[src/rtl/fetch_ctrl.sv]
`default_nettype none
// ============================================================================
// Module      : fetch_ctrl
// Description : Single-outstanding instruction-fetch sequencer. It owns the PC,
//               holds fetched words for decode and applies redirects.
// Revision    : 1.0 - initial release
// ============================================================================
module fetch_ctrl #(
    parameter logic [31:0] RESET_PC = 32'h0000_0000
) (
    input  logic        clk,
    input  logic        rst,
    output logic        imem_req,
    output logic [31:0] imem_addr,
    input  logic        imem_gnt,
    input  logic        imem_rvalid,
    input  logic [31:0] imem_rdata,
    output logic        instr_valid,
    output logic [31:0] instr,
    output logic [31:0] instr_pc,
    input  logic        instr_ready,
    input  logic        redirect,
    input  logic [31:0] redirect_pc,
    output logic        fetch_err
);

    typedef enum logic [1:0] {
        IDLE = 2'd0,
        REQ  = 2'd1,
        WAIT = 2'd2,
        HOLD = 2'd3
    } state_e;

    state_e      state_q, state_d;
    logic [31:0] pc_q, pc_d;
    logic [31:0] instr_q, instr_d;
    logic [31:0] instr_pc_q, instr_pc_d;
    logic        drop_q, drop_d;
    logic        instr_valid_q, instr_valid_d;
    logic        fetch_err_q, fetch_err_d;

    logic [31:0] redirect_target;
    logic        redirect_misaligned;

    assign redirect_target     = {redirect_pc[31:2], 2'b00};
    assign redirect_misaligned = |redirect_pc[1:0];

    always_comb begin
        state_d       = state_q;
        pc_d          = pc_q;
        instr_d       = instr_q;
        instr_pc_d    = instr_pc_q;
        drop_d        = drop_q;
        instr_valid_d = instr_valid_q;
        fetch_err_d   = fetch_err_q;

        if (redirect) begin
            pc_d = redirect_target;
            if (redirect_misaligned) begin
                fetch_err_d = 1'b1;
            end
            case (state_q)
                IDLE: state_d = REQ;
                REQ: begin
                    // A request granted this cycle still carries the old address.
                    if (imem_gnt) begin
                        state_d = WAIT;
                        drop_d  = 1'b1;
                    end
                end
                WAIT: begin
                    if (imem_rvalid) begin
                        state_d = REQ;
                        drop_d  = 1'b0;
                    end else begin
                        drop_d  = 1'b1;
                    end
                end
                HOLD: begin
                    instr_valid_d = 1'b0;
                    state_d       = REQ;
                end
                default: state_d = IDLE;
            endcase
        end else begin
            case (state_q)
                IDLE: state_d = REQ;
                REQ: begin
                    if (imem_gnt) begin
                        state_d = WAIT;
                    end
                end
                WAIT: begin
                    if (imem_rvalid) begin
                        if (drop_q) begin
                            drop_d  = 1'b0;
                            state_d = REQ;
                        end else begin
                            instr_d       = imem_rdata;
                            instr_pc_d    = pc_q;
                            instr_valid_d = 1'b1;
                            pc_d          = pc_q + 32'd4;
                            state_d       = HOLD;
                        end
                    end
                end
                HOLD: begin
                    if (instr_ready) begin
                        instr_valid_d = 1'b0;
                        state_d       = REQ;
                    end
                end
                default: state_d = IDLE;
            endcase
        end
    end

    always_ff @(posedge clk) begin
        if (!rst) begin
            state_q       <= IDLE;
            pc_q          <= RESET_PC;
            instr_q       <= 32'h0;
            instr_pc_q    <= 32'h0;
            drop_q        <= 1'b0;
            instr_valid_q <= 1'b0;
            fetch_err_q   <= 1'b0;
        end else begin
            state_q       <= state_d;
            pc_q          <= pc_d;
            instr_q       <= instr_d;
            instr_pc_q    <= instr_pc_d;
            drop_q        <= drop_d;
            instr_valid_q <= instr_valid_d;
            fetch_err_q   <= fetch_err_d;
        end
    end

    // The PC always names the next (or outstanding) fetch, so it doubles as the address.
    assign imem_req    = (state_q == REQ);
    assign imem_addr   = pc_q;
    assign instr_valid = instr_valid_q;
    assign instr       = instr_q;
    assign instr_pc    = instr_pc_q;
    assign fetch_err   = fetch_err_q;

endmodule
`default_nettype wire

[config.mk]
export PLATFORM = asap7
export DESIGN_NAME = fetch_ctrl
export DESIGN_NICKNAME = d
export VERILOG_FILES = /design/src/rtl/fetch_ctrl.sv
export SDC_FILE = /design/constraint.sdc
export NUM_CORES = 1
export LEC_CHECK = 0
export BUFFER_PORTS_ARGS = -buffer_cell BUFx2_ASAP7_75t_R
export CAP_MARGIN = 20
export CORE_AREA = 1 1 12.3 12.5
export CORNER = BC
export CTS_BUF_LIST = BUFx8_ASAP7_75t_R
export CTS_CLUSTER_SIZE = 14
export DETAILED_ROUTE_END_ITERATION = 10
export DIE_AREA = 0 0 13.3 13.5
export PLACE_DENSITY = 0.87
export RECOVER_POWER = 25
export SETUP_SLACK_MARGIN = 15.0
export SYNTH_ARGS = -nofsm -noshare
export SYNTH_HDL_FRONTEND = slang
export SYNTH_SLANG_ARGS = --single-unit
[constraint.sdc]
# times in ps, capacitances in fF
create_clock -name clk -period 440 [get_ports clk]
set_clock_uncertainty 15 [all_clocks]
set_input_delay 44 -clock clk [delete_from_list [all_inputs] [get_ports clk]]
set_output_delay 44 -clock clk [all_outputs]
set_load 1 [all_outputs]
==> results of run 1 <==
[metal layers]
metal,vias up,GRT usage (%),wire [um]
M1,2269,-,-
M2,3132,25.9,587
M3,486,22.4,807
M4,110,2.96,196
M5,2,4.90,102
M6,0,0,0
M7,-,0,0
[final cells by class]
type	count	share of cell area, %
timing repair buffer	169	14.4
tie	4	0.203
multi-input combinational	329	42.1
clock inverter	7	0.439
sequential	97	32.8
tap	84	2.84
clock buffer	9	1.82
inverter	106	5.39
[synth_stat cells (all sizes together) (3+ instances only)]
library cell / n
INV: 106
DFFHQN: 97
OA211: 73
BUF: 47
OR2: 44
NAND2: 31
OR4: 22
NOR2: 19
AND2: 17
AO32: 16
OA21: 15
OR3: 14
AO21: 9
OR5: 8
OA31: 7
OAI21: 7
AO22: 6
AOI211: 6
AND3: 5
AO221: 5
AND4: 4
AO31: 4
AOI21: 4
AND5: 3
NOR3: 3
[cells in the final DEF, fill, tap and decap left out, types with 2 or more instances in the layout]
cell type / n
OR5x1: 8
AND3x1: 5
BUFx8: 9
AO31x2: 4
INVx3: 2
AO221x1: 4
OAI22x1: 2
NOR3x1: 3
OAI21x1: 7
AND4x1: 4
INVx2: 2
AOI21x1: 4
INVx1: 109
BUFx3: 3
OR3x2: 2
OR2x2: 44
OR3x1: 12
AO32x1: 16
AO22x1: 6
AO21x1: 9
OA21x2: 15
AOI211x1: 6
BUFx2: 165
OA211x2: 73
NAND2x1: 30
TIELOx1: 4
AND5x1: 2
AOI22x1: 2
OR4x1: 21
AO211x2: 2
AND2x2: 17
NOR2x1: 19
DFFHQNx1: 97
OA31x2: 7
[through the flow]
step / std cells / util, % / power, W / area (um^2) / hold slack [ps]
3_3_place_gp: 788 / 66.2 / 0.000463 / 84.3 / 31.2
5_1_grt: 805 / 67.8 / 0.000683 / 86.3 / 0.375
6_report: 805 / 67.8 / 0.000666 / 86.3 / -0.0330
2_1_floorplan: 583 / - / 0.000434 / 73.1 / 31.3
3_5_place_dp: 788 / 66.2 / 0.000464 / 84.3 / 31.6
4_1_cts: 805 / 67.8 / 0.000668 / 86.3 / 0.123
[worst register-to-register path, stage by stage (launching register included)]
cell and delay [ps]:
DFFHQNx1 50, INVx1 30, OR4x2 70, BUFx6f 46, AO221x1 64, AOI21x1 9
[sequential cells by signal, indices dropped and copies added, names as in the netlist]
name	cells
drop_q	1
fetch_err	1
imem_addr	30
instr	32
instr_pc	30
instr_valid	1
state_q	2
[power by group through the flow]
stage / Clock [W] / Combinational (W) / Sequential, W
3_3_place_gp: 0 / 0.0000894 / 0.000373
3_5_place_dp: 0 / 0.0000908 / 0.000374
5_1_grt: 0.000224 / 0.0000955 / 0.000364
4_1_cts: 0.000213 / 0.0000913 / 0.000363
2_1_floorplan: 0 / 0.0000648 / 0.000369
6_report: 0.000211 / 0.0000913 / 0.000363
[cells by family after synthesis]
logic type             Yosys count  share of synthesized area [%]
and+or+nand+nor                170                           22.0
buffers and inverters          153                           11.4
other                            1                         0.0599
AOI/OAI and AO/OA              159                           27.8
DFF                             97                           38.8
[how the worst max path moves through the flow]
stage | slack [ps] | endpoint | start | cells past startpoint
floorplan | 229 | instr_pc[23]$_SDFFE_PN0P_ | redirect | 6
global placement | 141 | instr[23]$_SDFFE_PN0P_ | redirect | 6
global route | 142 | imem_addr[17]$_SDFFE_PN0P_ | drop_q$_SDFFE_PN0P_ | 5
CTS | 162 | imem_addr[15]$_SDFFE_PN0P_ | drop_q$_SDFFE_PN0P_ | 5
detailed placement | 138 | instr[22]$_SDFFE_PN0P_ | redirect | 6
finish | 143 | imem_addr[15]$_SDFFE_PN0P_ | drop_q$_SDFFE_PN0P_ | 5
==> flow_metrics.py, run 1 <==
metrics = {
    "run_status": {
        "status": "complete, but fails checks",
        "violations": "negative hold slack",
    },
    "global_route": {
        "grt_max_degree": 81,
        "grt_pass1_wl_um": 2670,
        "grt_use_total_pct": 11.4,
        "overflow": 0,
        "grt_pass1_vias": 5542,
    },
    "detailed_routing": {
        "vias_per_cell": 7.45,
        "drc": 0,
        "wl_per_cell_um": 2.10,
        "dr.pass1.iters": 4,
        "postRouteAntennaNets": 0,
        "wl_um": 1690,
        "via_count": 5999,
        "initialDrtViolationCount": 164,
    },
    "critical_path": {
        "critPathMaxFanout": 50,
        "startpoint_type": "register",
        "required_ps": 454,
        "r2r_cells": 5,
        "slowest_stage": "OR4x2",
        "crit_buf_inv": 2,
        "worstPathCellList": "INVx1 > OR4x2 > BUFx6f > AO221x1 > AOI21x1",
        "r2r_start": "drop_q$_SDFFE_PN0P_",
        "crit_arrival_ps": 311,
        "r2r_end": "imem_addr[15]$_SDFFE_PN0P_",
        "ff2ff_setup_slack_ps": 143,
        "cp-end-kind": "register",
        "critical-path-top-delay-family": "simple AND/OR/NAND/NOR gates",
        "slowest_delay_ps": 69,
        "crit_type": "register to register",
    },
    "die": {
        "start_util_pct": 57.3,
        "die_area_um2": 180,
        "rows": 42,
        "die_w_um": 13.3,
        "io_pins": 169,
        "die_h_um": 13.5,
        "core_area_um2": 127,
    },
    "pwr": {
        "power_leakage_nw": 53.8,
        "power-per-cell-area_nw_per_um2": 7720,
        "power_frac_seq_pct": 54.5,
        "ir_drop_mv": 5.27,
        "switchingPower_w": 0.000172,
        "p_int_w": 0.000494,
        "power_frac_comb_pct": 13.7,
        "switching_share_pct": 25.8,
        "pwr-share-clk_pct": 31.8,
    },
    "clock_tree": {
        "postCtsSetupBuffers": 0,
        "hold_buffers": 1,
        "clock-sinks": 97,
        "h-tree-depth": 3,
        "post_cts_resize_count": 0,
        "cts_root_buffer": "BUFx8",
        "insertion_delay_ps": 42,
        "path_clk_slew_ps": 15,
        "cts_buffers": 9,
        "cts_tree": "done",
        "cts_max_path_buffers": 2,
    },
    "synth": {
        "synthTopCellsByArea": "DFFHQNx1 (39%), OA211x2 (12%), INVx1 (6.3%)",
        "async_flop_share_pct": 0,
        "yosysWarnings": 1,
        "yosysTopAreaCell": "DFFHQNx1",
        "avgSynthCellArea_um2": 0.126,
        "yosys_register_bits": 97,
        "synth_flop_cell": "DFFHQNx1",
        "synthCells": 580,
        "ys_seq_area_share_pct": 38.8,
        "ys_types": 37,
        "yosysTopAreaCellShare_pct": 38.8,
        "syn-cell-area_um2": 73.0,
    },
    "placed_design": {
        "routabilityCongestion": 0.562,
        "dp_slack_ps": 138,
        "portBuffers": 164,
        "dp_hpwl_um": 1250,
    },
    "sta": {
        "fmaxAchievable_ghz": 3.37,
        "rsz0062_at_grt": "no",
        "setup_slack_ps": 143,
        "tns_ps": 0,
        "post-route-period-util_pct": 67.5,
        "worst_pin_slew_ps": 201,
        "drv_slew": 0,
        "setup_viol": 0,
        "holdWs_ps": -0.0330,
        "min_period_ps": 297,
        "maxSlewHeadroom_pct": 37.1,
        "hold_viol_final": 1,
    },
    "finish": {
        "ff_latch_area_um2": 28.3,
        "area_growth_pct": 18.3,
        "drive_gt1_share_pct": 48.5,
        "nNetsFinal": 786,
        "multiInputGateArea_um2": 36.3,
        "n_antenna_cell": 0,
        "fillCellCount": 668,
    },
    "min_path": {
        "hold_path.class": "input port to register",
        "hold_path_depth": 3,
        "min_to": "imem_addr[17]$_SDFFE_PN0P_",
        "hp-start": "redirect_pc[17]",
    },
    "flow_run": {
        "cap_violations": 0,
    },
}
No activity file was read; power rests on OpenSTA's default activity.
==> run 2: changes to the inputs <==
Settings changed: CORE_AREA 1 1 12.3 12.5 to 1 1 13.4 13.6, DIE_AREA 0 0 13.3 13.5 to 0 0 14.4 14.6, PLACE_DENSITY 0.87 to 0.77.
Clock period 440 ps to 260 ps, I/O delays scaled along.
==> run 2 against run 1 <==
The run now ends clean; largest power group unchanged; critical path depth unchanged; count of clock-buffer cells in the layout up 2; first-iteration DRC count up 11%; critical endpoint is now instr[22]$_SDFFE_PN0P_; design area up 4.4%; largest cell class unchanged.
==> flow_metrics.py, run 2 (same netlist as run 1, synthesis figures left out) <==
metrics = {
    "detailed_routing": {
        "postRouteAntennaNets": 0,
        "drc": 0,
        "via_count": 6103,
        "initialDrtViolationCount": 182,
        "wl_per_cell_um": 2.08,
        "dr_wl_m3_um": 824,
        "vias_per_cell": 7.15,
        "wl_um": 1770,
        "route.m4.wl_um": 212,
        "m2_length_um": 659,
        "dr.pass1.iters": 4,
    },
    "sta": {
        "post-route-period-util_pct": 88.6,
        "fmaxAchievable_ghz": 4.34,
        "worst_pin_slew_ps": 95.2,
        "maxSlewHeadroom_pct": 70.3,
        "tns_ps": 0,
        "min_period_ps": 230,
        "rsz0062_at_grt": "no",
        "setup_viol": 0,
        "hold_viol_final": 0,
        "drv_slew": 0,
        "setup_slack_ps": 29.7,
    },
    "die": {
        "die_h_um": 14.6,
        "io_pins": 169,
        "start_util_pct": 47.5,
        "rows": 46,
        "die_w_um": 14.4,
        "die_area_um2": 210,
        "core_area_um2": 154,
    },
    "pwr": {
        "power-per-cell-area_nw_per_um2": 13200,
        "power_leakage_nw": 56.6,
        "ir_drop_mv": 4.55,
    },
    "clock_tree": {
        "clock-sinks": 97,
        "insertion_delay_ps": 43,
        "h-tree-depth": 3,
        "postCtsSetupBuffers": 0,
        "cts_root_buffer": "BUFx8",
        "cts_tree": "done",
        "path_clk_slew_ps": 16,
        "post_cts_resize_count": 0,
        "cts_max_path_buffers": 2,
        "hold_buffers": 30,
        "cts_buffers": 9,
    },
    "critical_path": {
        "critPathMaxFanout": 37,
        "crit_arrival_ps": 255,
        "cp-end-kind": "register",
        "startpoint_type": "register",
        "required_ps": 284,
        "crit_type": "register to register",
    },
    "global_route": {
        "grt_pass1_vias": 5753,
        "overflow": 0,
        "grt_max_degree": 43,
        "grt_pass1_wl_um": 2820,
        "grt_use_total_pct": 10.3,
    },
    "finish": {
        "largest_reg_flops": 32,
        "layout_commonest_cell": "BUFx2",
        "stdcell_area_um2": 90.1,
        "stdcell_count": 854,
        "layout_common_cells": "BUFx2 (196), INVx1 (106), DFFHQNx1 (97)",
        "n_antenna_cell": 0,
        "nNetsFinal": 827,
        "area_growth_pct": 23.4,
        "fin_util_pct": 58.6,
        "drive_gt1_share_pct": 51.7,
    },
    "placed_design": {
        "dp_hpwl_um": 1310,
        "place_area_um2": 85.5,
        "dp_slack_ps": 33.7,
        "portBuffers": 164,
        "placed_cells": 807,
        "routabilityCongestion": 0.591,
    },
    "flow_run": {
        "cap_violations": 0,
    },
    "min_path": {
        "hold_path.class": "input port to register",
    },
    "run_status": {
        "status": "finished, final reports clean",
    },
}
## run 2: critical path: stages (launching register included)
cell	delay, ps
DFFHQNx1	60
NAND2x2	17
OR4x2	38
BUFx6f	20
OR2x2	29
OA211x2	26
## run 2: metal layers
| metal | vias up | global-route usage [%] | part of all wire (%) |
|---|---|---|---|
| M2 | 3193 | 23.4 | 37 |
| M4 | 96 | 3.18 | 12 |
| M7 | - | 0 | 0 |
| M5 | 0 | 3.48 | 4.3 |
| M1 | 2351 | - | - |
| M3 | 463 | 19.9 | 46 |
| M6 | 0 | 0 | 0 |
## run 2: power breakdown
part / internal (W) / total (W) / switching, W / leakage [nW]
Sequential: 0.000589 / 0.000612 / 0.0000231 / 15.9
Clock: 0.000200 / 0.000404 / 0.000203 / 1.92
Combinational: 0.0000910 / 0.000171 / 0.0000801 / 38.9
## run 2: path summary, 6_finish.rpt
check / from / end / slack, ps / cells after the start
setup / recovery: state_q[0]$_SDFFE_PN0P_ / instr[22]$_SDFFE_PN0P_ / 30 / 5
hold / removal: redirect_pc[16] / imem_addr[16]$_SDFFE_PN0P_ / 3 / 5
setup reg to reg: state_q[0]$_SDFFE_PN0P_ / instr[22]$_SDFFE_PN0P_ / 30 / 5
hold reg to reg: fetch_err$_SDFFE_PN0P_ / fetch_err$_SDFFE_PN0P_ / 32 / 2
## run 2: stage by stage
step           hold WS (ps)  power [W]
2_1_floorplan          13.3   0.000735
3_3_place_gp           26.9   0.000788
3_5_place_dp           27.0   0.000790
4_1_cts               0.481    0.00119
5_1_grt                1.23    0.00121
6_report               2.72    0.00119
## run 2: layout make-up
cell class	instances	area [um^2]
flip-flops and latches	97	28.3
inverters	106	4.65
well taps	92	2.68
tie cells	4	0.175
fillers	796	63.5
clock buffers	11	1.92
repair buffers	210	15.6
clock inverters	5	0.365
multi-input cells	329	36.3
==> run 3: changes to the inputs <==
==> constraint.sdc (replaced) <==
# times in ps, capacitances in fF
create_clock -name clk -period 260 [get_ports clk]
set_clock_uncertainty 15 [all_clocks]
set_input_delay 0 -clock clk [delete_from_list [all_inputs] [get_ports clk]]
set_output_delay 0 -clock clk [all_outputs]
set_load 1 [all_outputs]
==> run 3 against run 2 <==
Design area is 11% higher; first-iteration DRC count is 26% higher; maximum frequency is 3.0% lower; critical path type unchanged; largest cell class unchanged; highest routed layer unchanged.
==> flow_metrics.py, run 3 (same netlist as run 1, synthesis figures left out) <==
metrics = {
    "placed_design": {
        "place_area_um2": 85.4,
        "portBuffers": 164,
        "dp_hpwl_um": 1290,
        "dp_slack_ps": 34.7,
        "routabilityCongestion": 0.593,
    },
    "pwr": {
        "power-per-cell-area_nw_per_um2": 12200,
        "switchingPower_w": 0.000331,
        "ir_drop_mv": 3.94,
        "switching_share_pct": 27.1,
        "p_int_w": 0.000890,
        "power_frac_comb_pct": 18.2,
        "power_leakage_nw": 62.9,
        "pwr-share-clk_pct": 31.8,
        "power_frac_seq_pct": 50.1,
    },
    "detailed_routing": {
        "vias_per_cell": 6.78,
        "postRouteAntennaNets": 0,
        "wl_um": 1910,
        "drc": 0,
        "route.m4.wl_um": 215,
        "via_count": 6750,
        "m2_length_um": 687,
        "initialDrtViolationCount": 230,
        "dr_wl_m3_um": 939,
        "wl_per_cell_um": 1.92,
        "dr.pass1.iters": 4,
    },
    "clock_tree": {
        "clock-sinks": 97,
        "h-tree-depth": 3,
        "path_clk_slew_ps": 15,
        "insertion_delay_ps": 43,
        "post_cts_resize_count": 0,
        "cts_buffers": 9,
        "cts_tree": "done",
        "cts_max_path_buffers": 2,
        "cts_root_buffer": "BUFx8",
    },
    "finish": {
        "nNetsFinal": 969,
        "largest_reg_flops": 32,
        "area_growth_pct": 37.4,
        "drive_gt1_share_pct": 59.3,
        "fin_util_pct": 65.3,
        "layout_common_cells": "BUFx2 (340), INVx1 (106), DFFHQNx1 (97)",
        "layout_commonest_cell": "BUFx2",
        "stdcell_area_um2": 100,
        "n_antenna_cell": 0,
    },
    "sta": {
        "setup_viol": 0,
        "fmaxAchievable_ghz": 4.21,
        "drv_slew": 0,
        "post-route-period-util_pct": 91.3,
        "rsz0062_at_grt": "no",
        "worst_pin_slew_ps": 130,
        "setup_slack_ps": 22.6,
        "tns_ps": 0,
        "min_period_ps": 237,
        "hold_viol_final": 0,
        "maxSlewHeadroom_pct": 59.3,
    },
    "die": {
        "die_w_um": 14.4,
        "die_h_um": 14.6,
        "core_area_um2": 154,
        "rows": 46,
        "die_area_um2": 210,
        "start_util_pct": 47.5,
        "io_pins": 169,
    },
    "critical_path": {
        "startpoint": "imem_addr[3]$_SDFFE_PN0P_",
        "crit_buf_inv": 1,
        "r2r_start": "imem_addr[3]$_SDFFE_PN0P_",
        "startpoint_type": "register",
        "worst-path-stages": 5,
        "ff2ff_setup_slack_ps": 23,
        "slowest_stage": "OR4x1",
        "required_ps": 284,
        "crit_arrival_ps": 261,
        "critical-path-top-delay-family": "simple AND/OR/NAND/NOR gates",
        "critPathMaxFanout": 8,
        "crit_type": "register to register",
        "worstPathCellList": "OR5x1 > OR4x1 > OR3x1 > AO32x1 > BUFx2",
        "crit_path_end": "imem_addr[21]$_SDFFE_PN0P_",
        "slowest_delay_ps": 54,
        "r2r_end": "imem_addr[21]$_SDFFE_PN0P_",
        "r2r_cells": 5,
        "cp-end-kind": "register",
    },
    "min_path": {
        "hold_path.class": "input port to register",
    },
    "global_route": {
        "grt_max_degree": 45,
        "grt_use_total_pct": 11.0,
        "overflow": 0,
        "grt_pass1_wl_um": 3040,
        "grt_pass1_vias": 6367,
    },
    "flow_run": {
        "cap_violations": 0,
    },
    "run_status": {
        "status": "finished, final reports clean",
    },
}
==> run 3: worst min-delay path by stage <==
stage                                from                         end  cells past startpoint
after floorplan           redirect_pc[15]  imem_addr[15]$_SDFFE_PN0P_                      2
after global placement    redirect_pc[15]  imem_addr[15]$_SDFFE_PN0P_                      3
after detailed placement  redirect_pc[17]  imem_addr[17]$_SDFFE_PN0P_                      3
after CTS                 redirect_pc[28]  imem_addr[28]$_SDFFE_PN0P_                      4
after global routing        imem_rdata[1]       instr[1]$_SDFFE_PN0P_                      5
final                     redirect_pc[30]  imem_addr[30]$_SDFFE_PN0P_                      6
==> run 3: layout make-up <==
| cell class | instances | area (um^2) |
|---|---|---|
| sequential | 97 | 28.3 |
| tap | 92 | 2.68 |
| multi-input combinational | 329 | 36.3 |
| inverter | 106 | 4.65 |
| tie | 4 | 0.175 |
| clock buffer | 9 | 1.57 |
| fill | 767 | 53.3 |
| clock inverter | 7 | 0.569 |
| timing repair buffer | 352 | 26.0 |
==> run 3: what timing repair did <==
action,4_1_cts,5_1_grt
setup buffers,0,0
hold buffers,166,9
endpoints found under the hold margin,67,6
==> run 3: stage by stage <==
stage	total power [W]	cells	hold slack (ps)
detailed placement	0.000790	805	0.707
CTS	0.00122	987	-19.9
global route	0.00125	996	0.348
global placement	0.000788	805	0.928
floorplan	0.000735	583	-12.7
finish	0.00122	996	1.77
==> run 3: routing by layer <==
layer  vias to the layer above  part of all wire, %  global-route usage (%)
M1                        2635                    -                       -
M2                        3511                   36                    24.9
M3                         518                   49                    22.6
M4                          86                   11                    3.27
M5                           0                  3.8                    2.67
M6                           0                    0                       0
M7                           -                    0                       0
==> run 3: power groups by stage <==
stage | clock network (W) | logic (W) | registers (W)
CTS | 0.000391 | 0.000217 | 0.000612
floorplan | 0 | 0.000110 | 0.000625
global placement | 0 | 0.000158 | 0.000630
finish | 0.000388 | 0.000222 | 0.000612
global route | 0.000406 | 0.000232 | 0.000613
detailed placement | 0 | 0.000160 | 0.000630
==> run 3: tightest hold or removal path, cell delays in order <==
cell and delay (ps):
BUFx2 11, BUFx2 12, BUFx2 12, AO32x1 15, BUFx2 13, AO31x2 9
